**config.mk**
```make
export PLATFORM = asap7
export DESIGN_NAME = pc_4_adder_rv32i
export DESIGN_NICKNAME = d
export VERILOG_FILES = /design/src/rtl/pc_4_adder_rv32i.sv
export SDC_FILE = /design/constraint.sdc
export NUM_CORES = 1
export LEC_CHECK = 0
export BUFFER_PORTS_ARGS = -buffer_cell BUFx4_ASAP7_75t_R
export CORE_MARGIN = 1
export CORE_UTILIZATION = 50
export CORNER = BC
export DETAILED_ROUTE_END_ITERATION = 10
export HOLD_SLACK_MARGIN = 6.0
export PLACE_DENSITY = 0.83
export SLEW_MARGIN = 20
export SYNTH_ARGS = -nofsm -noshare
export SYNTH_HDL_FRONTEND = slang
export SYNTH_SLANG_ARGS = --single-unit
```
**constraint.sdc**
```tcl
# times in ps, capacitances in fF
create_clock -name clock -period 400 [get_ports clock]
set_input_delay 80 -clock clock [delete_from_list [all_inputs] [get_ports clock]]
set_output_delay 80 -clock clock [all_outputs]
set_load 1 [all_outputs]
```
**src/rtl/pc_4_adder_rv32i.sv**
```systemverilog
// Next-sequential-PC generator: combinational PCold + INC through a two-level CLA, plus registered copy.
// Optional wrap/misalign statistics outputs are enabled by defining PC4_ADDER_STATS_EN.
`timescale 1ns/1ps
module pc_4_adder_rv32i #(
  parameter int unsigned     XLEN     = 32,
  parameter logic [XLEN-1:0] INC      = XLEN'(4),
  parameter logic [XLEN-1:0] RESET_PC = '0
) (
  input  logic            clock,
  input  logic            reset,
  input  logic [XLEN-1:0] PCold,
  input  logic            en,
  output logic [XLEN-1:0] PC_4_inc,
  output logic            carry_out,
  output logic            misaligned,
  output logic [XLEN-1:0] PC_4_q,
  output logic            wrap_q
`ifdef PC4_ADDER_STATS_EN
  ,
  output logic [15:0]     wrap_cnt,
  output logic [0:0]      misalign_seen
`endif
);

  localparam int unsigned NG  = XLEN / 4;
  localparam logic        CIN = 1'b0;

  logic [XLEN-1:0] w_g;
  logic [XLEN-1:0] w_p;
  logic [XLEN-1:0] w_c;
  logic [NG-1:0]   w_gg;
  logic [NG-1:0]   w_gp;
  logic [NG:0]     w_gc;
  logic            w_run;

  logic [XLEN-1:0] r_pc_4_q;
  logic            r_wrap_q;

  // Bit generate/propagate and 4-bit group generate/propagate.
  always_comb begin
    w_g  = PCold & INC;
    w_p  = PCold ^ INC;
    w_gg = '0;
    w_gp = '0;
    for (int unsigned k = 0; k < NG; k++) begin
      w_gg[k] = w_g[4*k+3]
              | (w_p[4*k+3] & w_g[4*k+2])
              | (w_p[4*k+3] & w_p[4*k+2] & w_g[4*k+1])
              | (w_p[4*k+3] & w_p[4*k+2] & w_p[4*k+1] & w_g[4*k]);
      w_gp[k] = &w_p[4*k +: 4];
    end
  end

  // Second level: each group carry is the flattened sum-of-products over all lower groups.
  always_comb begin
    w_gc  = '0;
    w_run = 1'b1;
    for (int unsigned k = 0; k < NG; k++) begin
      w_run = 1'b1;
      for (int unsigned jj = 0; jj <= k; jj++) begin
        w_gc[k+1] = w_gc[k+1] | (w_run & w_gg[k-jj]);
        w_run     = w_run & w_gp[k-jj];
      end
      w_gc[k+1] = w_gc[k+1] | (w_run & CIN);
    end
  end

  // Bit carries inside each group from that group's lookahead carry-in.
  always_comb begin
    w_c = '0;
    for (int unsigned k = 0; k < NG; k++) begin
      w_c[4*k]   = w_gc[k];
      w_c[4*k+1] = w_g[4*k] | (w_p[4*k] & w_gc[k]);
      w_c[4*k+2] = w_g[4*k+1] | (w_p[4*k+1] & w_g[4*k])
                 | (w_p[4*k+1] & w_p[4*k] & w_gc[k]);
      w_c[4*k+3] = w_g[4*k+2] | (w_p[4*k+2] & w_g[4*k+1])
                 | (w_p[4*k+2] & w_p[4*k+1] & w_g[4*k])
                 | (w_p[4*k+2] & w_p[4*k+1] & w_p[4*k] & w_gc[k]);
    end
  end

  assign PC_4_inc   = w_p ^ w_c;
  assign carry_out  = w_gc[NG];
  assign misaligned = |PCold[1:0];

  always_ff @(posedge clock) begin
    if (reset) begin
      r_pc_4_q <= RESET_PC;
      r_wrap_q <= 1'b0;
    end else if (en) begin
      r_pc_4_q <= PC_4_inc;
      r_wrap_q <= carry_out;
    end
  end

  assign PC_4_q = r_pc_4_q;
  assign wrap_q = r_wrap_q;

`ifdef PC4_ADDER_STATS_EN
  logic [15:0] r_wrap_cnt;
  logic        r_misalign_seen;

  always_ff @(posedge clock) begin
    if (reset) begin
      r_wrap_cnt      <= '0;
      r_misalign_seen <= 1'b0;
    end else if (en) begin
      if (carry_out && (r_wrap_cnt != '1))
        r_wrap_cnt <= r_wrap_cnt + 16'd1;
      if (misaligned)
        r_misalign_seen <= 1'b1;
    end
  end

  assign wrap_cnt      = r_wrap_cnt;
  assign misalign_seen = r_misalign_seen;
`endif

endmodule

```
==> metrics.cfg, run 1 <==
[power]
intPower_mw=0.219
pwr-share-comb_pct=31.4
power.density_nw_per_um2=7260
swShare_pct=27.6
power.total_mw=0.302
power.share.sequential_pct=45.1
leakagePower_nw=26.7
vdd_drop_max_v=0.00219
p_switching_mw=0.0834
p_clk_share_pct=23.5

[sta]
hold_violations=0
slew_headroom_pct=57.0
fin_crit_sh_pct=85.9
fmax_mhz=2910
rsz0062_at_grt=no
finClkSkew_ps=0
tns_ps=0
drv_slew=0
worst_slew_pin_slew_ps=138
finalSetupViolations=0
final.min_clock_period_ps=344

[setup_path]
cp_slowest_cell=AND5x2
start_kind=input port
path_buf_inv=2
crit_path_max_incr_delay_ps=35
r2r-start=PC_4_q[23]
critPathArrivalTime_ps=264
crit_chain=BUFx4, AND5x2, AND3x4, AND3x1, AND2x2, XOR2x2, BUFx4
critPathKind=input port to primary output
cp_top_family=simple AND/OR/NAND/NOR gates
rrSetupSlack_ps=306
cp.required_ps=320
crit_cells=7
crit_path_max_fanout=17
r2r_cells=3
r2r_end=PC_4_q[23]
crit_start=PCold[5]
critical_path.endpoint_type=primary output
critPathMostFrequentCell=BUFx4

[min_path]
hp-start=PC_4_q[28]
min_to=PC_4_q[28]
hold_path_class=flip-flop to flip-flop
whs_path_depth=2

[logic_synthesis]
synth_most_common_cell=INVx1
synth_top_area_share_pct=32.0
syn_nets=269
async_flop_share_pct=0
syn-instance-count=234
yosys-top-cells-area=DFFHQNx1 (32%), XOR2x2 (10%), OA21x2 (9.5%)
synth_flop_cell=DFFHQNx1
synth-xor-area-share_pct=14.9
synth_fa_ha_area_share_pct=0
synth_comb_area_leader=simple AND/OR/NAND/NOR gates
synth_common_cells=INVx1 (37), DFFHQNx1 (33), OA21x2 (28)
synth.distinct_cells=23
synth_area_um2=30.1
synth_warnings=1
synth_area_leader_cell=DFFHQNx1
ys_seq_area_share_pct=32.0
synth-compound-area-share_pct=19.9
ys_ff_latch=33
synth-simple-area-share_pct=23.9
syn_area_per_cell_um2=0.128

[floorplan]
pin_count=102
start_util_pct=51.5
num_rows=28
fp.dieW_um=9.75
die_area_um2=95.1
core_um2=58.4
die_y_um=9.75

[clocking]
cts_hold_buffers=0
clkSinkCount=33
cts.path.max_buffers=2
htreeDepth=2
clk_pin_slew_worst_paths_ps=23
postCtsSetupRepairBufs=0
cts-buffers-inserted=5
clk_latency_ps=37
cts_resized=0
cts_tree=built
cts_root_buffer=BUFx2

[grt]
grt_pass1_vias=2326
grt_max_degree=30
grt_usage_pct=8.53
grt_pass1_wl_mm=1.07
grt_overflow=0

[route]
vias_per_cell=6.34
drc=0
routed_wl_um=662
dr.pass1.iters=4
ant_nets=0
vias=2448
routedWlPerCell_um=1.72
drt_iter0_drc=49

[layout]
antenna_cells=0
syn_to_final_growth_pct=38.5
layout-drive-gt1-share_pct=60.3
finalNetCount=364

[status]
status=complete, no violations

[placed_design]
portBuffers=101
hpwlAfterDp_um=529
gp_congestion=0.546

[job]
max-cap-violations=0

-- power by group through the flow --
stage / logic [mW] / registers (mW) / clock network, mW
finish: 0.0948 / 0.136 / 0.0712
detailed placement: 0.0952 / 0.141 / 0
global route: 0.0986 / 0.137 / 0.0758
floorplan: 0.0475 / 0.141 / 0
CTS: 0.0955 / 0.136 / 0.0726
global placement: 0.0949 / 0.141 / 0
-- logic make-up after synthesis --
group | after synthesis
buf+inv | 52
compound gates | 53
flops | 33
simple gates | 68
xor+xnor | 28
-- registers in the layout (all words and copies together), names as in the netlist --
name	count
wrap_q	1
PC_4_q	32
-- area by class of cell --
class | count | area (µm²)
multi-input cells | 149 | 17.7
flip-flops and latches | 33 | 9.62
repair buffers | 103 | 10.5
well taps | 56 | 1.63
clock inverters | 1 | 0.0729
fillers | 322 | 16.7
inverters | 37 | 1.62
clock buffers | 7 | 0.554
-- worst register-to-register path, stage by stage, from the launching register on --
cell      delay (ps)
DFFHQNx1          40
AO21x1            19
AOI21x1            9
OA31x2            21
-- worst max-delay path by stage --
stage	slack [ps]	to
5_1_grt	51	PC_4_inc[22]
4_1_cts	57	PC_4_inc[22]
3_3_place_gp	60	PC_4_inc[22]
2_1_floorplan	99	PC_4_inc[29]
3_5_place_dp	58	PC_4_inc[22]
6_report	56	PC_4_inc[22]
-- placed cells by master, fill, tap and decap left out --
cell,instances
BUFx4,101
INVx1,37
DFFHQNx1,33
OA21x2,28
NAND2x1,22
XOR2x2,19
OA211x2,15
AND4x1,11
AND3x1,11
XNOR2x2,9
BUFx2,6
AND4x2,5
AND2x2,5
AND5x1,4
AO21x1,4
AOI211x1,4
AND5x2,3
NOR2x1,3
OR2x2,2
BUFx3,2
AND3x4,1
NAND3x1,1
AOI21x1,1
OA31x2,1
BUFx4f,1
INVx3,1
-- layer usage --
layer	track usage [%]	wire length [µm]	vias up
M7	0	0	-
M6	0	0	0
M4	4.64	77	59
M2	18.3	246	1243
M3	14.7	288	168
M1	-	-	978
M5	4.53	50	0
-- stage by stage --
step / hold WS [ps] / instances / setup WS [ps] / utilization, % / instance area (µm²)
floorplan: 44.2 / 234 / 99.2 / - / 30.1
global route: 49.1 / 386 / 51.4 / 71.3 / 41.6
finish: 46.4 / 386 / 56.4 / 71.3 / 41.6
CTS: 46.8 / 386 / 57.4 / 71.3 / 41.6
detailed placement: 46.0 / 378 / 57.8 / 70.3 / 41.0
global placement: 45.4 / 378 / 59.6 / 70.3 / 41.0
No activity file was read; power rests on OpenSTA's default activity.
==> run 2, diff against run 1 <==
--- a/config.mk
+++ b/config.mk
@@ -5,6 +5,7 @@
 export SDC_FILE = /design/constraint.sdc
 export NUM_CORES = 1
 export LEC_CHECK = 0
+export ABC_AREA = 1
 export BUFFER_PORTS_ARGS = -buffer_cell BUFx4_ASAP7_75t_R
 export CORE_MARGIN = 1
 export CORE_UTILIZATION = 50
==> metrics.cfg, run 2 <==
[grt]
grt_max_degree=35
grt_usage_pct=8.17
grt_pass1_vias=2389
grt_pass1_wl_mm=1.03
grt_overflow=0

[layout]
antenna_cells=0
final_common_cell=BUFx4
syn_to_final_growth_pct=38.8
fin_area_um2=42.8
layout-drive-gt1-share_pct=50.0
finalNetCount=396
largest_reg_flops=32
final_cells=418
post-route-util_pct=72.4
final_cell_mix=BUFx4 (101), INVx1 (74), OA21x2 (36)

[floorplan]
core_um2=59.2
start_util_pct=52.1
fp.dieW_um=9.86
die_y_um=9.86
num_rows=28
die_area_um2=97.1
pin_count=102

[power]
vdd_drop_max_v=0.00166
power.total_mw=0.323
leakagePower_nw=26.1
power.density_nw_per_um2=7540

[route]
wl_m2_um=222
routedWlPerCell_um=1.51
drc=0
wl_m3_um=295
routed_wl_um=630
vias=2389
vias_per_cell=5.72
m4_length_um=53
ant_nets=0
drt_iter0_drc=22
dr.pass1.iters=4

[logic_synthesis]
syn-instance-count=264
synth-simple-area-share_pct=19.9
synth.distinct_cells=24
synth-compound-area-share_pct=24.8
synth_flop_cell=DFFHQNx1
async_flop_share_pct=0
synth_top_area_share_pct=31.2
synth_comb_area_leader=compound AO/OA/AOI/OAI gates
ys_ff_latch=33
synth_most_common_cell=INVx1
syn_nets=299
synth_fa_ha_area_share_pct=0
syn_area_per_cell_um2=0.117
synth-xor-area-share_pct=11.0
ys_seq_area_share_pct=31.2
yosys-top-cells-area=DFFHQNx1 (31%), OA21x2 (12%), INVx1 (10%)
synth_warnings=1
synth_area_leader_cell=DFFHQNx1
synth_common_cells=INVx1 (74), OA21x2 (36), DFFHQNx1 (33)
synth_area_um2=30.9

[job]
max-cap-violations=0

[clocking]
cts_tree=built
cts-buffers-inserted=5
clkSinkCount=33
postCtsSetupRepairBufs=0
cts_root_buffer=BUFx2
htreeDepth=2
cts.path.max_buffers=2
cts_hold_buffers=0
clk_pin_slew_worst_paths_ps=23
clk_latency_ps=37
cts_resized=0

[sta]
rsz0062_at_grt=no
finClkSkew_ps=0
drv_slew=0
holdWs_ps=45.5
tns_ps=0
setup_ws_ps=62.7
hold_violations=0
final.min_clock_period_ps=337
finalSetupViolations=0
slew_headroom_pct=46.5
worst_slew_pin_slew_ps=171
fin_crit_sh_pct=84.3
fmax_mhz=2960

[setup_path]
cp.required_ps=320
critical_path.endpoint_type=primary output
r2r_end=PC_4_q[13]
rrSetupSlack_ps=315
r2r_cells=3
start_kind=input port
crit_path_max_incr_delay_ps=31
cp_slowest_cell=XOR2x2
critPathKind=input port to primary output
crit_chain=BUFx4, NAND2x2, NOR2x2, NAND3x2, NOR3x2, NAND3x2, XOR2x2, INVx1, BUFx4
crit_path_max_fanout=7
critPathArrivalTime_ps=257
r2r-start=PC_4_q[13]

[min_path]
hold_path_class=flip-flop to flip-flop
min_to=PC_4_q[21]
hp-start=PC_4_q[21]
whs_path_depth=2

[placed_design]
dp_slack_ps=63.3
place_inst=410
dpl_cell_area_um2=42.0
hpwlAfterDp_um=520
portBuffers=101
gp_congestion=0.518

[status]
status=complete, no violations

## run 2: routing by layer
metal | global-route usage [%] | vias up | share of wire [%]
M7 | 0 | - | 0
M6 | 0 | 0 | 0
M5 | 4.73 | 0 | 9.4
M4 | 3.87 | 71 | 8.4
M3 | 15.9 | 138 | 47
M2 | 15.6 | 1194 | 35
M1 | - | 986 | -
## run 2: cell families (layout without fill, tap and decap cells)
group,after synthesis,count (layout)
AO/OA/AOI/OAI,74,74
flip-flops,33,33
XOR/XNOR,21,21
buffers and inverters,85,183
AND/OR/NAND/NOR,51,51
## run 2: worst max-delay path by stage
| stage | startpoint | to | slack, ps |
|---|---|---|---|
| after detailed placement | PCold[2] | PC_4_inc[24] | 63 |
| final | PCold[2] | PC_4_inc[24] | 63 |
| after floorplan | PCold[2] | PC_4_inc[24] | 111 |
| after CTS | PCold[2] | PC_4_inc[31] | 63 |
| after global placement | PCold[2] | PC_4_inc[24] | 65 |
| after global routing | PCold[2] | PC_4_inc[24] | 55 |
## run 2: area by class of cell
type                            instances  area (µm²)
Tap cell                               56        1.63
Timing Repair Buffer                  101        10.3
Clock buffer                            8       0.831
Inverter                               74        3.24
Sequential cell                        33        9.62
Fill cell                             348        16.4
Multi-Input combinational cell        146        17.2
## run 2: power breakdown
group          internal (mW)  leakage (nW)  total, mW  switching [mW]
Clock                 0.0456         0.620     0.0879          0.0423
Combinational         0.0588          20.2     0.0993          0.0405
Sequential             0.132          5.28      0.136         0.00352
## run 2: worst max-delay path: cells and delay by family
| kind | cells | cell delay [ps] |
|---|---|---|
| buffers and inverters | 3 | 42 |
| and+or+nand+nor | 5 | 100 |
| xor gates and xnor gates | 1 | 31 |
==> run 3, diff against run 2 <==
--- a/config.mk
+++ b/config.mk
@@ -5,14 +5,14 @@
 export SDC_FILE = /design/constraint.sdc
 export NUM_CORES = 1
 export LEC_CHECK = 0
-export ABC_AREA = 1
+export ABC_AREA = 0
 export BUFFER_PORTS_ARGS = -buffer_cell BUFx4_ASAP7_75t_R
 export CORE_MARGIN = 1
-export CORE_UTILIZATION = 50
+export CORE_UTILIZATION = 49
 export CORNER = BC
 export DETAILED_ROUTE_END_ITERATION = 10
 export HOLD_SLACK_MARGIN = 6.0
-export PLACE_DENSITY = 0.83
+export PLACE_DENSITY = 0.82
 export SLEW_MARGIN = 20
 export SYNTH_ARGS = -nofsm -noshare
 export SYNTH_HDL_FRONTEND = slang
==> constraint.sdc (replaced) <==
# times in ps, capacitances in fF
create_clock -name clock -period 348 [get_ports clock]
set_input_delay 69.6 -clock clock [delete_from_list [all_inputs] [get_ports clock]]
set_output_delay 69.6 -clock clock [all_outputs]
set_load 1 [all_outputs]
==> metrics.cfg, run 3 (synthesis gave the netlist of run 1 again) <==
[status]
status=complete, no violations

[sta]
finClkSkew_ps=0
finalSetupViolations=0
slew_headroom_pct=59.0
fin_crit_sh_pct=93.3
tns_ps=0
hold_violations=0
drv_slew=0
worst_slew_pin_slew_ps=131
rsz0062_at_grt=no
final.min_clock_period_ps=325
fmax_mhz=3080

[clocking]
cts_resized=0
cts_root_buffer=BUFx2
cts_hold_buffers=0
clk_pin_slew_worst_paths_ps=22
postCtsSetupRepairBufs=0
cts_tree=built
htreeDepth=2
cts.path.max_buffers=2
cts-buffers-inserted=5
clk_latency_ps=37
clkSinkCount=33

[min_path]
whs_path_depth=2
hp-start=PC_4_q[28]
hold_path_class=flip-flop to flip-flop
min_to=PC_4_q[28]

[grt]
grt_pass1_wl_mm=1.08
grt_usage_pct=8.67
grt_overflow=0
grt_max_degree=30
grt_pass1_vias=2342

[power]
power.density_nw_per_um2=8380
leakagePower_nw=26.7
vdd_drop_max_v=0.00185
pwr-share-comb_pct=31.3
swShare_pct=27.9
intPower_mw=0.252
power.share.sequential_pct=44.9
p_switching_mw=0.0972
p_clk_share_pct=23.8

[route]
drc=0
vias_per_cell=6.51
dr.pass1.iters=4
ant_nets=0
routedWlPerCell_um=1.77
drt_iter0_drc=23
vias=2512
routed_wl_um=685

[placed_design]
gp_congestion=0.557
dpl_cell_area_um2=41.0
portBuffers=101
hpwlAfterDp_um=545

[setup_path]
critical_path.endpoint_type=primary output
cp.required_ps=278
critPathKind=input port to primary output
r2r_end=PC_4_q[23]
r2r_cells=3
cp_top_family=simple AND/OR/NAND/NOR gates
start_kind=input port
path_buf_inv=2
crit_path_max_incr_delay_ps=35
rrSetupSlack_ps=252
critPathArrivalTime_ps=255
crit_path_max_fanout=17
critPathMostFrequentCell=BUFx4
crit_chain=BUFx4, AND5x2, AND3x4, AND3x1, AND2x2, XOR2x2, BUFx4
r2r-start=PC_4_q[23]
cp_slowest_cell=AND3x1

[floorplan]
start_util_pct=51.1
num_rows=28
die_y_um=9.83
fp.dieW_um=9.83
die_area_um2=96.7
pin_count=102
core_um2=58.8

[layout]
antenna_cells=0
final_cell_mix=BUFx4 (101), INVx1 (37), DFFHQNx1 (33)
largest_reg_flops=32
layout-drive-gt1-share_pct=60.3
fin_area_um2=41.6
finalNetCount=364
final_common_cell=BUFx4
syn_to_final_growth_pct=38.5
multi_input_area_um2=17.7
nFillCells=314
seq_area_um2=9.62

[job]
max-cap-violations=0

-- run 3: cell types whose count changed in the layout (fill, tap and decap cells not counted), moves of 5 or more --
cell / previous run / this run
INVx1: 74 / 37
AOI21x1: 17 / 1
OA211x2: 0 / 15
AO21x1: 15 / 4
AND4x1: 1 / 11
OA21x2: 36 / 28
AND3x1: 4 / 11
OAI21x1: 6 / 0
XNOR2x2: 3 / 9
NAND2x1: 17 / 22
-- run 3: area by class of cell --
class | count | share of cell area, %
tap | 56 | 3.92
multi-input combinational | 149 | 42.4
inverter | 37 | 3.89
timing repair buffer | 103 | 25.2
sequential | 33 | 23.1
clock inverter | 1 | 0.175
clock buffer | 7 | 1.33
-- run 3: worst max-delay path by stage --
stage             start      endpoint  slack (ps)  cells after the start
2_1_floorplan  PCold[6]  PC_4_inc[29]          68                      6
3_3_place_gp   PCold[5]  PC_4_inc[22]          28                      7
3_5_place_dp   PCold[5]  PC_4_inc[22]          26                      7
4_1_cts        PCold[5]  PC_4_inc[22]          26                      7
5_1_grt        PCold[5]  PC_4_inc[22]          19                      7
6_report       PCold[5]  PC_4_inc[22]          23                      7
-- run 3: tightest hold or removal path, cell delays in order, from the launching register on --
cell	delay, ps
DFFHQNx1	39
AO21x1	15
AOI211x1	6
-- run 3: power by group through the flow --
stage,combinational [mW],sequential [mW],clock [mW]
global placement,0.109,0.162,0
detailed placement,0.110,0.162,0
global route,0.114,0.157,0.0873
floorplan,0.0546,0.162,0
finish,0.109,0.157,0.0829
CTS,0.110,0.157,0.0833
-- run 3: routing by layer --
metal	track usage [%]	wire [µm]	share of wire [%]
M5	3.38	39	5.7
M6	0	0	0
M2	17.9	257	38
M3	16.6	310	45
M4	4.70	78	11
M7	0	0	0
-- run 3: metrics by stage --
| stage | setup WS, ps | total power [mW] | instances | util (%) | hold slack [ps] |
|---|---|---|---|---|---|
| 2_1_floorplan | 68.0 | 0.216 | 234 | - | 44.2 |
| 6_report | 23.1 | 0.349 | 386 | 70.8 | 47.0 |
| 3_3_place_gp | 27.7 | 0.271 | 378 | 69.8 | 45.5 |
| 3_5_place_dp | 26.3 | 0.272 | 378 | 69.8 | 46.9 |
| 5_1_grt | 19.4 | 0.358 | 386 | 70.8 | 48.7 |
| 4_1_cts | 25.9 | 0.350 | 386 | 70.8 | 47.2 |
